`src/rtl/alu_cmd_sequencer.sv`:
```
// rtl/alu_cmd_sequencer.sv - command FIFO and issue/settle/capture sequencer around the 16-bit ALU
module alu_cmd_sequencer #(
    parameter int DEPTH  = 4,
    parameter int SETTLE = 1
) (
    input  logic                     clk,
    input  logic                     rst,
    input  logic                     cmd_valid,
    output logic                     cmd_ready,
    input  logic [2:0]               cmd_opc,
    input  logic [15:0]              cmd_n,
    input  logic [15:0]              cmd_m,
    input  logic                     cmd_c,
    output logic [2:0]               alu_opc,
    output logic [15:0]              alu_n,
    output logic [15:0]              alu_m,
    output logic                     alu_c,
    input  logic [15:0]              alu_f,
    input  logic                     alu_zer,
    input  logic                     alu_neg,
    output logic                     res_valid,
    input  logic                     res_ready,
    output logic [15:0]              res_f,
    output logic                     res_zer,
    output logic                     res_neg,
    output logic [2:0]               res_opc,
    output logic [7:0]               res_tag,
    output logic [$clog2(DEPTH):0]   count,
    output logic                     busy
);
    localparam int             AW          = $clog2(DEPTH);
    localparam int             EW          = 3 + 16 + 16 + 1 + 8;
    localparam logic [AW:0]    FULL        = (AW+1)'(DEPTH);
    localparam logic [3:0]     SETTLE_LOAD = 4'(SETTLE - 1);

    localparam logic [1:0] IDLE  = 2'd0;
    localparam logic [1:0] DRIVE = 2'd1;
    localparam logic [1:0] HOLD  = 2'd2;

    logic [EW-1:0] mem [DEPTH];
    logic [AW-1:0] wptr;
    logic [AW-1:0] rptr;
    logic [EW-1:0] head;
    logic [1:0]    state;
    logic [3:0]    settle_cnt;
    logic [7:0]    tag_ctr;
    logic [7:0]    alu_tag;
    logic          push;
    logic          pop;
    logic          fifo_nonempty;

    assign fifo_nonempty = (count != '0);
    assign cmd_ready     = (count < FULL) && !rst;
    assign push          = cmd_valid && cmd_ready;
    assign head          = mem[rptr];
    assign busy          = (state != IDLE) || fifo_nonempty;

    // Pops happen only from IDLE or when the held result is being consumed;
    // a command pushed this cycle is never visible to the pop (no bypass).
    assign pop = fifo_nonempty && ((state == IDLE) || ((state == HOLD) && res_ready));

    always_ff @(posedge clk) begin
        if (push) begin
            mem[wptr] <= {cmd_opc, cmd_n, cmd_m, cmd_c, tag_ctr};
        end
    end

    always_ff @(posedge clk or posedge rst) begin
        if (rst) begin
            wptr    <= '0;
            rptr    <= '0;
            count   <= '0;
            tag_ctr <= '0;
        end else begin
            if (push) begin
                wptr    <= wptr + AW'(1);
                tag_ctr <= tag_ctr + 8'd1;
            end
            if (pop) begin
                rptr <= rptr + AW'(1);
            end
            if (push && !pop) begin
                count <= count + (AW+1)'(1);
            end else if (pop && !push) begin
                count <= count - (AW+1)'(1);
            end
        end
    end

    always_ff @(posedge clk or posedge rst) begin
        if (rst) begin
            state      <= IDLE;
            settle_cnt <= '0;
            alu_opc    <= '0;
            alu_n      <= '0;
            alu_m      <= '0;
            alu_c      <= 1'b0;
            alu_tag    <= '0;
            res_valid  <= 1'b0;
            res_f      <= '0;
            res_zer    <= 1'b0;
            res_neg    <= 1'b0;
            res_opc    <= '0;
            res_tag    <= '0;
        end else begin
            // The issue register is the only source of alu_*, so they hold between pops
            if (pop) begin
                {alu_opc, alu_n, alu_m, alu_c, alu_tag} <= head;
                settle_cnt <= SETTLE_LOAD;
            end
            case (state)
                IDLE: begin
                    if (pop) begin
                        state <= DRIVE;
                    end
                end
                DRIVE: begin
                    if (settle_cnt == 4'd0) begin
                        res_f     <= alu_f;
                        res_zer   <= alu_zer;
                        res_neg   <= alu_neg;
                        res_opc   <= alu_opc;
                        res_tag   <= alu_tag;
                        res_valid <= 1'b1;
                        state     <= HOLD;
                    end else begin
                        settle_cnt <= settle_cnt - 4'd1;
                    end
                end
                HOLD: begin
                    if (res_ready) begin
                        res_valid <= 1'b0;
                        state     <= pop ? DRIVE : IDLE;
                    end
                end
                default: begin
                    state <= IDLE;
                end
            endcase
        end
    end
endmodule

```
`config.mk`:
```
export PLATFORM = asap7
export DESIGN_NAME = alu_cmd_sequencer
export DESIGN_NICKNAME = d
export VERILOG_FILES = /design/src/rtl/alu_cmd_sequencer.sv
export SDC_FILE = /design/constraint.sdc
export NUM_CORES = 1
export LEC_CHECK = 0
export BUFFER_PORTS_ARGS = -buffer_cell BUFx2_ASAP7_75t_R
export CORE_MARGIN = 0.75
export CORE_UTILIZATION = 45
export CORNER = WC
export CTS_CLUSTER_SIZE = 10
export DETAILED_ROUTE_END_ITERATION = 7
export GPL_ROUTABILITY_DRIVEN = 1
export PLACE_DENSITY = 0.73
export SYNTH_ARGS = -nofsm -noshare
export SYNTH_HDL_FRONTEND = slang
export SYNTH_SLANG_ARGS = --single-unit
export TNS_END_PERCENT = 100
```
`constraint.sdc`:
```
# times in ps, capacitances in fF
create_clock -name clk -period 1340 [get_ports clk]
set_clock_uncertainty 15 [all_clocks]
set_input_delay 201 -clock clk [delete_from_list [all_inputs] [get_ports clk]]
set_output_delay 201 -clock clk [all_outputs]
set_load 0.5 [all_outputs]
```
`asap7_excerpts/config.mk`:
```
# From asap7/config.mk (excerpt)
# A value set with ?= is a default, which the design's own settings replace.
export DONT_USE_CELLS          = *x1p*_ASAP7* *xp*_ASAP7*
export DONT_USE_CELLS          += SDF* ICG*
export MIN_ROUTING_LAYER       ?= M2
export MIN_CLK_ROUTING_LAYER   ?= M4
export MAX_ROUTING_LAYER       ?= M7
```
`asap7_excerpts/tech.lef`:
```
# From asap7/lef/asap7_tech_1x_201209.lef (excerpt)
LAYER M2
  TYPE ROUTING ;
  DIRECTION HORIZONTAL ;
  WIDTH 0.018 ;
  PITCH 0.045 0.036 ;
END M2
LAYER M3
  TYPE ROUTING ;
  DIRECTION VERTICAL ;
  PITCH 0.036 ;
  WIDTH 0.018 ;
END M3
LAYER M4
  TYPE ROUTING ;
  DIRECTION HORIZONTAL ;
  PITCH 0.048 ;
  WIDTH 0.024 ;
END M4
LAYER M5
  TYPE ROUTING ;
  DIRECTION VERTICAL ;
  PITCH 0.048 ;
  WIDTH 0.024 ;
END M5
LAYER M6
  TYPE ROUTING ;
  DIRECTION HORIZONTAL ;
  PITCH 0.064 ;
  WIDTH 0.032 ;
END M6
LAYER M7
  TYPE ROUTING ;
  DIRECTION VERTICAL ;
  PITCH 0.064 ;
  WIDTH 0.032 ;
  TYPE ROUTING ;
  DIRECTION VERTICAL ;
END M7
# From asap7/lef/asap7sc7p5t_28_R_1x_220121a.lef (excerpt)
SITE asap7sc7p5t
  CLASS CORE ;
  SIZE 0.054 BY 0.270 ;
END asap7sc7p5t
```
`asap7_excerpts/setRC.tcl`:
```
# From asap7/setRC.tcl (excerpt)
# kohm/um and fF/um, for estimates until the routed wires are extracted.
set_layer_rc -layer M2 -resistance 4.62311E-02 -capacitance 1.84542E-01
set_layer_rc -layer M3 -resistance 3.63251E-02 -capacitance 1.53955E-01
set_layer_rc -layer M4 -resistance 2.03083E-02 -capacitance 1.89434E-01
set_layer_rc -layer M5 -resistance 1.93005E-02 -capacitance 1.71593E-01
set_layer_rc -layer M6 -resistance 1.18619E-02 -capacitance 1.76146E-01
set_layer_rc -layer M7 -resistance 1.25311E-02 -capacitance 1.47030E-01
set_wire_rc -signal -resistance 3.23151E-02 -capacitance 1.73323E-01
set_wire_rc -clock -resistance 5.13971E-02 -capacitance 1.44549E-01
```
`asap7_excerpts/cells.lib`:
```
/* Excerpt of the cell library that the flow read, with its values unchanged. It holds, for a
   selection of cell families, the type with the most total area after synthesis (run 1). Some cells
   of the worst setup path after synthesis (run 1) are included. Delay tables are given for some
   arcs of that path, cut to the rows and columns near its slews and loads. Of an arc's conditions,
   only those that set its delay on the path are kept. Further tables are examples, with their first
   few index points only. Units and nominal conditions, the same in each file, are given once.
   Everything else is left out. */
/* asap7/lib/NLDM/asap7sc7p5t_AO_RVT_SS_nldm_211120.lib.gz */
library (asap7sc7p5t_AO_RVT_SS_nldm_211120) {
  delay_model : table_lookup;
  capacitive_load_unit (1,ff);
  leakage_power_unit : "1pW";
  time_unit : "1ps";
  voltage_unit : "1V";
  nom_temperature : 100;
  nom_voltage : 0.63;
  operating_conditions (PVT_0P63V_100C) {
    process : 1;
    temperature : 100;
    voltage : 0.63;
  }
  cell (AO21x1_ASAP7_75t_R) {
    area : 0.08748;
    leakage_power () {
      value : 1595.57;
    }
    pin (Y) {
      direction : output;
      function : "(A1 * A2) + (B)";
      max_capacitance : 46.08;
    }
    pin (A1) {
      direction : input;
      capacitance : 0.514506;
    }
    pin (A2) {
      direction : input;
      capacitance : 0.528252;
    }
    pin (B) {
      direction : input;
      capacitance : 0.529141;
    }
  }
}
/* asap7/lib/NLDM/asap7sc7p5t_INVBUF_RVT_SS_nldm_220122.lib.gz */
library (asap7sc7p5t_INVBUF_RVT_SS_nldm_211120) {
  lu_table_template (delay_template_7x7_x1) {
    variable_1 : input_net_transition;
    variable_2 : total_output_net_capacitance;
  }
  cell (BUFx2_ASAP7_75t_R) {
    area : 0.0729;
    pin (Y) {
      direction : output;
      function : "A";
      max_capacitance : 92.16;
      timing () {
        related_pin : "A";
        timing_sense : positive_unate;
        timing_type : combinational;
        cell_rise (delay_template_7x7_x1) {
          index_1 ("10, 20, 40, 80");
          index_2 ("1.44, 2.88, 5.76");
          values ( \
            "26.3042, 31.6256, 41.1868", \
            "29.897, 35.1704, 44.8399", \
            "36.702, 41.9959, 51.6744", \
            "46.8935, 52.3365, 62.1418" \
          );
        }
      }
    }
    pin (A) {
      direction : input;
      capacitance : 0.5065;
    }
  }
  cell (INVx2_ASAP7_75t_R) {
    area : 0.05832;
    pin (Y) {
      direction : output;
      function : "!A";
      max_capacitance : 92.16;
      timing () {
        related_pin : "A";
        timing_sense : negative_unate;
        timing_type : combinational;
        cell_rise (delay_template_7x7_x1) {
          index_1 ("5, 10, 20");
          index_2 ("23.04, 46.08, 92.16");
          values ( \
            "78.5059, 152.194, 299.513", \
            "80.2601, 153.899, 301.223", \
            "83.9176, 157.628, 304.745" \
          );
        }
      }
    }
    pin (A) {
      direction : input;
      capacitance : 1.10936;
    }
  }
}
/* asap7/lib/NLDM/asap7sc7p5t_OA_RVT_SS_nldm_211120.lib.gz */
library (asap7sc7p5t_OA_RVT_SS_nldm_211120) {
  cell (OA21x2_ASAP7_75t_R) {
    area : 0.10206;
    leakage_power () {
      value : 2495.68;
    }
    pin (Y) {
      direction : output;
      function : "(A1 * B) + (A2 * B)";
      max_capacitance : 92.16;
    }
    pin (A1) {
      direction : input;
      capacitance : 0.513005;
    }
    pin (A2) {
      direction : input;
      capacitance : 0.542924;
    }
    pin (B) {
      direction : input;
      capacitance : 0.531608;
    }
  }
}
/* asap7/lib/NLDM/asap7sc7p5t_SEQ_RVT_SS_nldm_220123.lib */
library (asap7sc7p5t_SEQ_RVT_SS_nldm_220123) {
  power_lut_template (passive_power_template_7x1) {
    variable_1 : input_transition_time;
  }
  cell (DFFHQNx1_ASAP7_75t_R) {
    area : 0.2916;
    leakage_power () {
      value : 3148.24;
    }
    pin (QN) {
      direction : output;
      function : "IQN";
      max_capacitance : 46.08;
    }
    pin (CLK) {
      direction : input;
      capacitance : 0.446638;
      internal_power () {
        when : "(!D * !QN)";
        fall_power (passive_power_template_7x1) {
          index_1 ("5, 10, 20");
          values ( \
            "0.451302, 0.449199, 0.445102" \
          );
        }
      }
    }
    pin (D) {
      direction : input;
      capacitance : 0.524726;
    }
    ff (IQN,IQNN) {
      clocked_on : "CLK";
      next_state : "!D";
    }
  }
}
/* asap7/lib/NLDM/asap7sc7p5t_SIMPLE_RVT_SS_nldm_211120.lib.gz */
library (asap7sc7p5t_SIMPLE_RVT_SS_nldm_211120) {
  lu_table_template (delay_template_7x7_x1) {
    variable_1 : input_net_transition;
    variable_2 : total_output_net_capacitance;
  }
  cell (AND3x1_ASAP7_75t_R) {
    area : 0.08748;
    pin (Y) {
      direction : output;
      function : "(A * B * C)";
      max_capacitance : 46.08;
      timing () {
        related_pin : "B";
        timing_sense : positive_unate;
        timing_type : combinational;
        cell_rise (delay_template_7x7_x1) {
          index_1 ("160, 320");
          index_2 ("0.72, 1.44");
          values ( \
            "61.1258, 67.4347", \
            "77.8002, 84.6738" \
          );
        }
      }
    }
    pin (A) {
      direction : input;
      capacitance : 0.548668;
    }
    pin (B) {
      direction : input;
      capacitance : 0.511133;
    }
    pin (C) {
      direction : input;
      capacitance : 0.510343;
    }
  }
  cell (FAx1_ASAP7_75t_R) {
    area : 0.20412;
    pin (CON) {
      direction : output;
      function : "(!A * !B) + (!A * !CI) + (!B * !CI)";
      max_capacitance : 46.08;
      timing () {
        related_pin : "CI";
        timing_sense : negative_unate;
        timing_type : combinational;
        when : "(!A * B)";
        cell_rise (delay_template_7x7_x1) {
          index_1 ("10, 20, 40");
          index_2 ("1.44, 2.88, 5.76");
          values ( \
            "38.8267, 57.3897, 94.336", \
            "41.5366, 60.1928, 97.097", \
            "47.5405, 66.3862, 103.154" \
          );
        }
      }
    }
    pin (SN) {
      direction : output;
      function : "(A * B * !CI) + (A * !B * CI) + (!A * B * CI) + (!A * !B * !CI)";
      max_capacitance : 46.08;
    }
    pin (A) {
      direction : input;
      capacitance : 1.68142;
    }
    pin (B) {
      direction : input;
      capacitance : 1.83977;
    }
    pin (CI) {
      direction : input;
      capacitance : 1.3961;
    }
  }
  cell (NAND2x1_ASAP7_75t_R) {
    area : 0.08748;
    leakage_power () {
      value : 1019.9;
    }
    pin (Y) {
      direction : output;
      function : "(!A) + (!B)";
      max_capacitance : 46.08;
      timing () {
        related_pin : "B";
        timing_sense : negative_unate;
        timing_type : combinational;
        cell_fall (delay_template_7x7_x1) {
          index_1 ("40, 80");
          index_2 ("0.72, 1.44, 2.88");
          values ( \
            "17.6222, 22.6604, 30.5918", \
            "22.5577, 29.4689, 40.4363" \
          );
        }
      }
    }
    pin (A) {
      direction : input;
      capacitance : 0.924899;
    }
    pin (B) {
      direction : input;
      capacitance : 0.924444;
    }
  }
  cell (OR3x1_ASAP7_75t_R) {
    area : 0.08748;
    pin (Y) {
      direction : output;
      function : "(A) + (B) + (C)";
      max_capacitance : 46.08;
      timing () {
        related_pin : "A";
        timing_sense : positive_unate;
        timing_type : combinational;
        cell_rise (delay_template_7x7_x1) {
          index_1 ("10, 20, 40");
          index_2 ("0.72, 1.44, 2.88");
          values ( \
            "20.996, 25.8969, 35.2861", \
            "24.4764, 29.3513, 38.6338", \
            "29.8602, 34.7739, 44.2274" \
          );
        }
      }
    }
    pin (A) {
      direction : input;
      capacitance : 0.549179;
    }
    pin (B) {
      direction : input;
      capacitance : 0.510903;
    }
    pin (C) {
      direction : input;
      capacitance : 0.511424;
    }
  }
}
```
# Yosys cells after proc, flatten, opt, wreduce, memory -nomap -nowiden
# Memories as Yosys holds them, arrays and structs flattened. A register that Yosys moved wholly into a read port is not among the register bits.
# Cells that the tools add are included.
# classes
add_sub_neg	6
mul	0
div	0
n_lt_le_gt_ge	1
eq_ne	5
shifts	0
muxes	15
n_bitwise	0
n_reduce_logical	20
# ops
op	n
2-to-1 mux 4 bit	3
adder 8 x 1 -> 8 bit, second input constant	1
logical AND 1 bit	6
2-to-1 mux 2 bit	3
2-to-1 mux 3 bit	2
inequality test 2 bit, second input constant	3
case mux 2 bit (3 select lines)	1
AND reduction 3 bit	2
nonzero test 2 bit	3
2-to-1 mux 1 bit	5
adder 2 x 1 -> 2 bit, second input constant	2
zero test 4 bit	1
subtractor 4 x 1 -> 4 bit, second input constant	1
adder 3 x 1 -> 3 bit, second input constant	1
zero test 1 bit	3
less-than comparator 3 bit, second input constant	1
nonzero test 3 bit	1
subtractor 3 x 1 -> 3 bit, second input constant	1
equality test 2 x 1 -> 1 bit, second input constant	1
equality test 2 bit, second input constant	1
zero test 2 bit	1
logical OR 1 bit	2
case mux 1 bit (2 select lines)	1
AND reduction 2 bit	1
# totals
reg_bits	51
latchBits	0
mem_bits_rw	176
mem_bits_ro	0
output_inout_bits	71
wordCells	60
mem_count	1
# memory_table
name	depth	word_bits	read_ports	rd_clocked_by_memory_dff	wr	line	rtl
mem	4	44	1	1	1	40	logic [EW-1:0] mem [DEPTH];

# Longest topological paths before layout
# Gate-level depths: netlist (run 1).
# logic_depth
ltp_word	7
mapped_depth	10

# Worst setup path after synthesis (run 1)
# No wires, ideal clock.
# synth_path
path_kind	input -> register
startpoint	input port rst
endpoint	register count[1]
setup_time_ps	36.2
arrival_ps	762.2
required_time_ps	1288.8
slack_ps	526.7
stages	8
n_path_buf	1
path_cell_list	INVx2 AND3x1 BUFx2 NAND2x1 FAx1 INVx1 OR3x1 AND4x1
# synth_via
elab_chain_cells	6
# synth_lines
element	line	rtl
start, declared	7	input logic rst,
zero test 1 bit (no source line) (*)	-	
logical AND 1 bit (*)	53	assign cmd_ready = (count < FULL) && !rst;
logical AND 1 bit (*)	54	assign push = cmd_valid && cmd_ready;
zero test 1 bit	84	end else if (pop && !push) begin
logical AND 1 bit	84	
nonzero test 2 bit (no source line)	-	
end signal, assigned	83	count <= count + (AW+1)'(1);
end signal, assigned	85	count <= count - (AW+1)'(1);
end, declared	28	output logic [$clog2(DEPTH):0] count,
# Mark *: on every way between the ends. The rest lies on a longest branch, timed or not.
# A chain may end at the register's enable or synchronous reset.

# Worst setup path in the final report (run 1)
# layout_path
startpoint	register count[2]
endpoint	output port busy
# layout_via
elab_chain_cells	2
# layout_lines
element	line	rtl
nonzero test 3 bit	52	assign fifo_nonempty = (count != '0);
logical OR 1 bit	56	assign busy = (state != IDLE) || fifo_nonempty;
end, declared	29	output logic busy
# No other way between the ends.

# Cells and area after synthesis (run 1), for the excerpt's cell types
# synth_cells_by_type
lib_cell	n	area_um2
DFFHQNx1	176	51.322
AO21x1	147	12.860
NAND2x1	147	12.860
OA21x2	103	10.512
BUFx2	81	5.905
OR3x1	57	4.986
AND3x1	8	0.700
FAx1	1	0.204
INVx2	1	0.058
other types (23)	582	74.956
all cells	1303	174.362

# Cell delays on the worst setup path before layout (run 1)
# No wires, ideal clock.
# synth_launch
path_kind	input -> register
input_arrival_ps	201.0
# synth_arcs
lib_cell	arc	edges	in_slew_ps	output_load_fF	cell_delay_ps	out_arrival_ps
INVx2	A to Y	fall to rise	0.0	70.51	228.6	429.6
AND3x1	B to Y	rise to rise	501.1	0.51	94.4	524.0
BUFx2	A to Y	rise to rise	29.9	5.54	47.5	571.5
NAND2x1	B to Y	rise to fall	44.9	1.40	23.2	594.7
FAx1	CI to CON	fall to rise	25.8	1.62	45.5	640.2
FAx1	CON to SN	rise to fall	79.3	0.58	30.2	670.5
INVx1	A to Y	fall to rise	39.7	1.10	23.6	694.1
OR3x1	A to Y	rise to rise	27.4	0.51	25.0	719.1
AND4x1	C to Y	rise to rise	14.6	0.53	43.1	762.2
# synth_path_end
arrival_ps	762.2
required_time_ps	1288.8
slack_ps	526.7

==> results of run 1 <==
==> power groups by stage <==
| stage | combinational (mW) | clock [mW] | sequential [mW] |
|---|---|---|---|
| after floorplan | 0.362 | 0 | 0.417 |
| after global routing | 0.436 | 0.164 | 0.430 |
| after detailed placement | 0.410 | 0 | 0.430 |
| after global placement | 0.406 | 0 | 0.429 |
| final | 0.411 | 0.155 | 0.424 |
| after CTS | 0.412 | 0.157 | 0.424 |
==> registers in the layout, indices dropped and copies added (netlist names), 4 cells and up <==
| name | flops |
|---|---|
| tag_ctr | 8 |
| mem | 176 |
| res_f | 16 |
| alu_tag | 8 |
| res_tag | 8 |
| settle_cnt | 4 |
| alu_m | 16 |
| alu_n | 16 |
==> worst max-delay path, stage by stage (launching register included) <==
cell	delay, ps
DFFASRHQNx1	141
AND3x1	95
AND3x1	50
INVx1	13
BUFx2	27
==> worst max-delay path by stage <==
| stage | start | end | slack [ps] |
|---|---|---|---|
| 6_report | count[2] | busy | 659 |
| 5_1_grt | count[2] | busy | 638 |
| 4_1_cts | count[2] | busy | 652 |
| 3_5_place_dp | rst | mem[2][7] | 598 |
| 3_3_place_gp | rst | mem[2][7] | 602 |
| 2_1_floorplan | rst | count[1] | 527 |
==> routing by layer <==
layer / routed length [µm] / global-route usage [%]
M7: 0 / 0
M4: 305 / 2.56
M2: 1380 / 22.0
M3: 1450 / 16.2
M5: 93 / 1.92
M6: 0 / 0
==> logic make-up (layout without fill, tap and decap cells) <==
kind of cell / count (synthesis) / in the layout
buffers and inverters: 282 / 395
DFF: 271 / 271
xor gates and xnor gates: 10 / 10
other: 1 / 95
AOI/OAI and AO/OA: 354 / 354
adders and majority gates: 1 / 1
and+or+nand+nor: 384 / 384
==> placed cells by master, fill, tap and decap left out <==
master / n
BUFx24: 1
TIEHIx1: 95
NAND2x1: 147
INVx1: 188
AND3x1: 8
AND4x1: 2
BUFx8: 31
XNOR2x2: 7
XOR2x2: 3
BUFx5: 5
OR5x1: 3
OAI22x1: 1
AOI211x1: 1
BUFx6f: 1
AOI22x1: 1
OR2x2: 2
OR4x1: 2
NOR2x1: 110
INVx2: 1
INVx4: 1
AO21x1: 147
AND5x1: 2
AOI21x1: 6
BUFx2: 152
INVx3: 3
BUFx4: 7
OA211x2: 89
BUFx3: 2
OAI21x1: 6
OA21x2: 103
DFFHQNx1: 176
AND5x2: 2
NAND3x1: 1
BUFx10: 1
DFFASRHQNx1: 95
OR3x1: 57
FAx1: 1
BUFx4f: 2
AND2x2: 48
==> metrics by stage <==
| stage | total power [mW] | setup slack [ps] | util (%) |
|---|---|---|---|
| after global placement | 0.835 | 602 | 48.8 |
| after CTS | 0.994 | 652 | 51.0 |
| after floorplan | 0.780 | 527 | - |
| final | 0.991 | 659 | 51.0 |
| after global routing | 1.03 | 638 | 51.0 |
| after detailed placement | 0.841 | 598 | 48.8 |
==> cell type report <==
type	instances	area (µm²)
well taps	144	4.20
inverters	190	8.40
clock buffers	61	8.40
clock inverters	3	0.190
fillers	1934	187
repair buffers	141	10.6
multi-input cells	749	71.7
tie cells	95	4.16
flip-flops and latches	271	87.3
==> impl_metrics.toml, run 1 <==
[pwr]
p_per_area_mw_per_mm2 = 5080
power_frac_seq_pct = 42.8
p_sw_share_pct = 31.1
max-vdd-ir-drop_mv = 1.39
p_int_mw = 0.681
leakage_nw = 1950
p_switching_mw = 0.308
power.share.combinational_pct = 41.5
clkPwrFrac_pct = 15.7

[route]
final_antenna_net_count = 0
routed_via_density = 6.84
drc = 0
dr.pass1.iters = 4
wl_per_cell_um = 1.96
dr_total_vias = 11300
finalWirelength_mm = 3.23
drt_iter0_drc = 187

[clock_tree]
numCtsBuffers = 35
post_cts.repair.setup_buffers = 0
cts_tree = "done"
cts.repair.resized = 0
ctsHoldBuffers = 0
cts_buffer_depth = 3
ctsHtreeMaxLevel = 2
cts-root-buf = "BUFx4"
path_clk_slew_ps = 23
clock-sinks = 271
clk_latency_ps = 135

[logic_synthesis]
synthXorXnorAreaFrac_pct = 0.920
yosysTopAreaCellShare_pct = 29.4
yosys.area.top_type = "DFFHQNx1"
synth_commonest_cells = "188 x INVx1, 176 x DFFHQNx1, 147 x AO21x1, 147 x NAND2x1, 110 x NOR2x1"
synth_compound_area_share_pct = 20.4
netlist_top_cells_area = "DFFHQNx1 29%, DFFASRHQNx1 21%, AO21x1 7.4%"
synth_area_um2 = 174
syn_avg_cell_area_um2 = 0.134
yosysMostFrequentCell = "INVx1"
synth_cell_type_count = 32
ys_seq_elements = 271
synthSimpleGateAreaFrac_pct = 19.7
synthAdderAreaFrac_pct = 0.117
synth-warning-count = 1
syn_inst = 1303
synth_ff_type = "DFFHQNx1"
synthArstFlopShare_pct = 35.1
synth_comb_area_leader = "compound AO/OA/AOI/OAI gates"
ys_seq_area_share_pct = 50.1

[floorplan]
dieWidth_um = 21.2
die_y_um = 21.2
core_area_um2 = 382
io_pins = 129
num_rows = 72
start_util_pct = 45.6
die-area_um2 = 449

[setup_path]
r2r_end = "count[1]"
path_class = "reg -> out"
crit_path_start_kind = "flop"
critPathArrivalTime_ps = 465
rr_startpoint = "count[2]"
reg2reg_slack_ps = 698
cp-end-kind = "output pin"
reg2reg_depth = 7
cp_max_fo = 9
worst_ep_required_time_ps = 1124

[timing]
finalSetupTns_ps = 0
fmax_mhz = 1470
hold_viol_final = 0
slew_viol_final = 0
min_period_ps = 681
relSlewSlack_pct = 5.50
hold-worst-slack_ps = 64.3
worst_pin_slew_ps = 302
setup_viol = 0
period_share_pct = 50.8
grt_setup_unrepaired = "no"

[placed_design]
dpl.hpwl_mm = 2.01
place_congestion = 0.525
placed_cells = 1590
place_area_um2 = 186
portBuffers = 128

[cells_and_area]
area_delta_synth_final_pct = 11.8
finalInstanceArea_um2 = 195
antenna_cells = 0
drive_gt1_share_pct = 30.5
final_cells = 1654
final_nets = 1542

[hold_path]
hold_path_end = "mem[1][6]"
hold_path_class = "reg -> reg"
min_from = "mem[1][6]"
hold_depth = 1

[global_route]
grt_usage_pct = 8.67
grt_pass1_wl_mm = 5.21
grt_pass1_vias = 10400
grt_max_degree = 100
grt-ovfl-total = 0

[run_status]
status = "complete, no violations"

[flow_run]
max_cap_viol_count = 0
(Power assumes the default switching activity.)
==> run 2: changes to the inputs <==
PLACE_DENSITY = 0.76   (was 0.73)
clock period = 590 ps   (was 1340 ps; I/O delays follow)
==> run 2 against run 1 <==
Worst hold slack worse by 47 ps. Register-to-register slack worse by 600 ps. Clock power up 130%. Routed wire length up 7.5%. Combinational power up 130%. Final cell count up 7.9%. Sequential power up 130%. Via count up 5.8%. Global-route usage up 0.66 points. Sequential share of layout area down 2.1 points. Die area unchanged.
==> impl_metrics.toml, run 2 (synthesis gave the netlist of run 1 again) <==
[timing]
period_share_pct = 92.7
grt_setup_unrepaired = "no"
fmax_mhz = 1830
worst_pin_slew_ps = 279
hold_viol_final = 0
relSlewSlack_pct = 12.7
slew_viol_final = 0
setup_viol = 0
finalSetupTns_ps = 0
min_period_ps = 547

[clock_tree]
cts_buffer_depth = 3
cts-root-buf = "BUFx4"
path_clk_slew_ps = 21
clock-sinks = 271
ctsHtreeMaxLevel = 2
clk_latency_ps = 141
numCtsBuffers = 35
post_cts.repair.setup_buffers = 0
cts_tree = "done"

[cells_and_area]
layout_commonest_cell = "BUFx2"
final_nets = 1672
finalInstanceArea_um2 = 205
largest_register_ffs = 176
layout_common_cells = "277 x BUFx2, 188 x INVx1, 176 x DFFHQNx1"
area_delta_synth_final_pct = 17.4
antenna_cells = 0
regMostFlops = "mem"
drive_gt1_share_pct = 36.0

[route]
wirelength_m2_mm = 1.35
wl_m4_um = 361
wl_per_cell_um = 1.95
final_antenna_net_count = 0
top_layer_used = "M5"
routed_via_density = 6.71
dr_total_vias = 12000
wl_m3_mm = 1.69
drt_iter0_drc = 261
dr.pass1.iters = 3
finalWirelength_mm = 3.48
drc = 0

[setup_path]
path_cells = "BUFx2 -> BUFx2 -> BUFx2 -> INVx5 -> BUFx2 -> AND2x2 -> BUFx2"
cp-end-kind = "output pin"
critPathArrivalTime_ps = 444
worst_ep_required_time_ps = 487
crit_path_start_kind = "primary input"
cp_max_fo = 37
cp_common_cell = "BUFx2"
path_class = "in -> out"
worst_path_max_delay_cell = "BUFx2"
slowest_delay_ps = 113

[floorplan]
die_y_um = 21.2
io_pins = 129
core_area_um2 = 382
die-area_um2 = 449
num_rows = 72
dieWidth_um = 21.2
start_util_pct = 45.6

[pwr]
leakage_nw = 2100
p_per_area_mw_per_mm2 = 11100
max-vdd-ir-drop_mv = 4.43

[placed_design]
portBuffers = 128
dpl.hpwl_mm = 2.14
place_congestion = 0.554
place_area_um2 = 188

[global_route]
grt_max_degree = 87
grt-ovfl-total = 0
grt_pass1_wl_mm = 5.55
grt_usage_pct = 9.33
grt_pass1_vias = 11100

[run_status]
status = "complete, no violations"

[hold_path]
hold_path_class = "in -> reg"

[flow_run]
max_cap_viol_count = 0
[run 2: cell count changes in the layout (fill, tap and decap cells not counted), sizes merged]
| cell | previous run | this run |
|---|---|---|
| BUF | 202 | 332 |
[run 2: where the power goes]
group	switching, mW	internal, mW	leakage [nW]
logic	0.417	0.531	1150
clock network	0.149	0.205	153
registers	0.142	0.820	799
total	0.708	1.56	2100
[run 2: area by class of cell]
type	instances	area, µm²
clock buffer	61	8.43
inverter	190	8.41
fill	1927	177
tap	144	4.20
sequential	271	87.3
tie	95	4.16
clock inverter	3	0.190
multi-input combinational	749	71.7
timing repair buffer	271	20.3
[run 2: worst max-delay path, delay by kind of cell]
family	cells	cell delay, ps
buffers and inverters	6	290
AND/OR/NAND/NOR	1	60
[run 2: final timing paths]
path	start	end	slack, ps	cells past startpoint
setup / recovery	rst	cmd_ready	43	7
hold / removal	res_ready	res_valid	17	4
setup reg to reg	state[1]	count[1]	100	7
hold reg to reg	mem[1][6]	mem[1][6]	65	1
max in group asynchronous	rst	res_f[11]	236	6
min in group asynchronous	rst	tag_ctr[4]	22	4
[run 2: stage by stage]
stage               std cells  total power [mW]  utilization (%)  worst slack [ps]  hold WS (ps)
CTS                      1775              2.27             53.4              40.5        0.0578
global route             1784              2.35             53.6              24.5          7.98
global placement         1604              1.89             49.1              97.8          63.4
floorplan                1397              1.77                -              29.0          61.7
detailed placement       1604              1.91             49.1              80.4          65.4
finish                   1784              2.27             53.6              42.9          17.2
[run 2: timing repair]
| action | in CTS | in global routing |
|---|---|---|
| endpoints found under the setup margin | 0 | 0 |
| hold buffers | 107 | 9 |
| gates resized for setup | 0 | 0 |
| hold endpoints to repair | 190 | 24 |
[run 2: layer usage]
| metal | global-route usage, % | vias to the layer above |
|---|---|---|
| M7 | 0 | - |
| M6 | 0 | 0 |
| M2 | 22.2 | 6451 |
| M5 | 1.89 | 0 |
| M3 | 19.2 | 699 |
| M4 | 2.17 | 97 |
| M1 | - | 4715 |
==> run 3: changes to the inputs <==
GPL_TIMING_DRIVEN = 0   (was unset)
PLACE_DENSITY = 0.73   (was 0.76)
clock period = 610 ps   (was 590 ps; I/O delays follow)
==> run 3 against run 2 <==
Worst setup slack improved by 1.2 ps. Power decreased by 1.1%. Combinational power increased by 3.9%. Register-to-register slack got worse by 55 ps. Global-route usage increased by 0.80 points. Largest cell class unchanged. Non-clock buffer count increased by 60. Final area increased by 2.2%. Largest power group is now combinational logic. Clock-buffer cell count decreased by 1. Clock power decreased by 4%. Utilization increased by 1.2 points. First-iteration DRC count increased by 15%.
==> impl_metrics.toml, run 3 (synthesis gave the netlist of run 1 again) <==
[placed_design]
placed_cells = 1672
place_congestion = 0.547
dpl.hpwl_mm = 2.59
portBuffers = 128

[hold_path]
min_from = "cmd_n[7]"
hold_path_end = "mem[2][32]"
hold_depth = 3
hold_path_class = "in -> reg"

[clock_tree]
clock-sinks = 271
cts_tree = "done"
ctsHoldBuffers = 83
numCtsBuffers = 35
post_cts.repair.setup_buffers = 0
path_clk_slew_ps = 22
clk_latency_ps = 139
ctsHtreeMaxLevel = 2
cts_buffer_depth = 3
cts.repair.resized = 0
cts-root-buf = "BUFx4"

[cells_and_area]
antenna_cells = 0
final_nets = 1732
drive_gt1_share_pct = 38.2
fin_util_pct = 54.8
layout_commonest_cell = "BUFx2"
layout_common_cells = "334 x BUFx2, 189 x INVx1, 176 x DFFHQNx1"
final_cells = 1842
largest_register_ffs = 176
area_delta_synth_final_pct = 20.0
regMostFlops = "mem"

[setup_path]
r2r_end = "count[1]"
worst_ep_required_time_ps = 700
cp-end-kind = "flop"
slowest_delay_ps = 86
critPathArrivalTime_ps = 656
reg2reg_slack_ps = 44
reg2reg_depth = 9
path_class = "reg -> reg"
cp_max_fo = 10
worst_path_max_delay_cell = "DFFASRHQNx1"
crit_path_start_kind = "flop"
rr_startpoint = "count[2]"
path_cells = "BUFx6f -> AND3x1 -> OR2x2 -> BUFx2 -> NAND2x1 -> FAx1 -> INVx1 -> OR3x1 -> AND4x1"
crit_start = "count[2]"

[floorplan]
start_util_pct = 45.6
die-area_um2 = 449
core_area_um2 = 382
num_rows = 72
io_pins = 129
dieWidth_um = 21.2
die_y_um = 21.2

[timing]
finalSetupTns_ps = 0
slew_viol_final = 0
fmax_mhz = 1770
hold_viol_final = 0
grt_setup_unrepaired = "no"
setup_viol = 0
period_share_pct = 92.8
relSlewSlack_pct = 53.1
worst_pin_slew_ps = 150
min_period_ps = 566

[global_route]
grt_usage_pct = 10.1
grt_pass1_wl_mm = 5.90
grt_max_degree = 32
grt-ovfl-total = 0
grt_pass1_vias = 11300

[route]
final_antenna_net_count = 0
dr_total_vias = 12600
finalWirelength_mm = 3.82
dr.pass1.iters = 4
routed_via_density = 6.85
drc = 0
wl_per_cell_um = 2.07
drt_iter0_drc = 301

[pwr]
p_switching_mw = 0.715
power_frac_seq_pct = 40.8
p_int_mw = 1.52
p_sw_share_pct = 31.9
leakage_nw = 2180
power.share.combinational_pct = 44.0
max-vdd-ir-drop_mv = 3.04
clkPwrFrac_pct = 15.2
p_per_area_mw_per_mm2 = 10700

[flow_run]
max_cap_viol_count = 0

[run_status]
status = "complete, no violations"
run 3: cell types whose count changed in the layout (fill, tap and decap cells not counted), sizes merged:
cell	before	now
INV	193	192
BUF	332	391
run 3: area by class of cell:
type | instances | area, µm²
timing repair buffer | 239 | 18.1
buffer | 92 | 6.93
sequential | 271 | 87.3
tie | 95 | 4.16
clock buffer | 60 | 8.35
multi-input combinational | 749 | 71.7
inverter | 190 | 8.38
clock inverter | 2 | 0.117
tap | 144 | 4.20
fill | 1955 | 173
run 3: worst max-delay path: cells and delay by family, from the launching register on:
| kind | cells | cell delay, ps |
|---|---|---|
| adders and majority gates | 1 | 81 |
| buffers and inverters | 3 | 118 |
| and+or+nand+nor | 5 | 232 |
| DFF | 1 | 86 |
run 3: worst max-delay path by stage:
stage	end	slack (ps)	depth (start not counted)
floorplan	count[1]	46	8
global placement	count[1]	-44	9
detailed placement	count[1]	29	10
CTS	count[1]	46	9
global route	count[1]	23	9
finish	count[1]	44	9
run 3: power groups by stage:
stage	clock network (mW)	registers, mW	logic, mW
after floorplan	0	0.916	0.795
final	0.341	0.913	0.987
after detailed placement	0	0.927	0.971
after CTS	0.342	0.914	0.983
after global routing	0.358	0.924	1.04
after global placement	0	0.924	0.960
run 3: routing by layer:
| metal | GRT usage [%] | routed length [µm] | share of wire [%] |
|---|---|---|---|
| M2 | 25.7 | 1570 | 41 |
| M3 | 19.6 | 1770 | 46 |
| M4 | 2.25 | 385 | 10 |
| M5 | 2.15 | 88 | 2.3 |
| M6 | 0 | 0 | 0 |
| M7 | 0 | 0 | 0 |
run 3: per-stage QoR:
| step | setup WS, ps | hold slack (ps) | power (mW) | instance area, µm² |
|---|---|---|---|---|
| detailed placement | 29.2 | 64.8 | 1.90 | 193 |
| CTS | 46.2 | 0.585 | 2.24 | 207 |
| global route | 23.1 | 0.0131 | 2.32 | 209 |
| global placement | -44.3 | 63.6 | 1.88 | 192 |
| floorplan | 46.0 | 61.7 | 1.71 | 179 |
| finish | 44.1 | 6.15 | 2.24 | 209 |
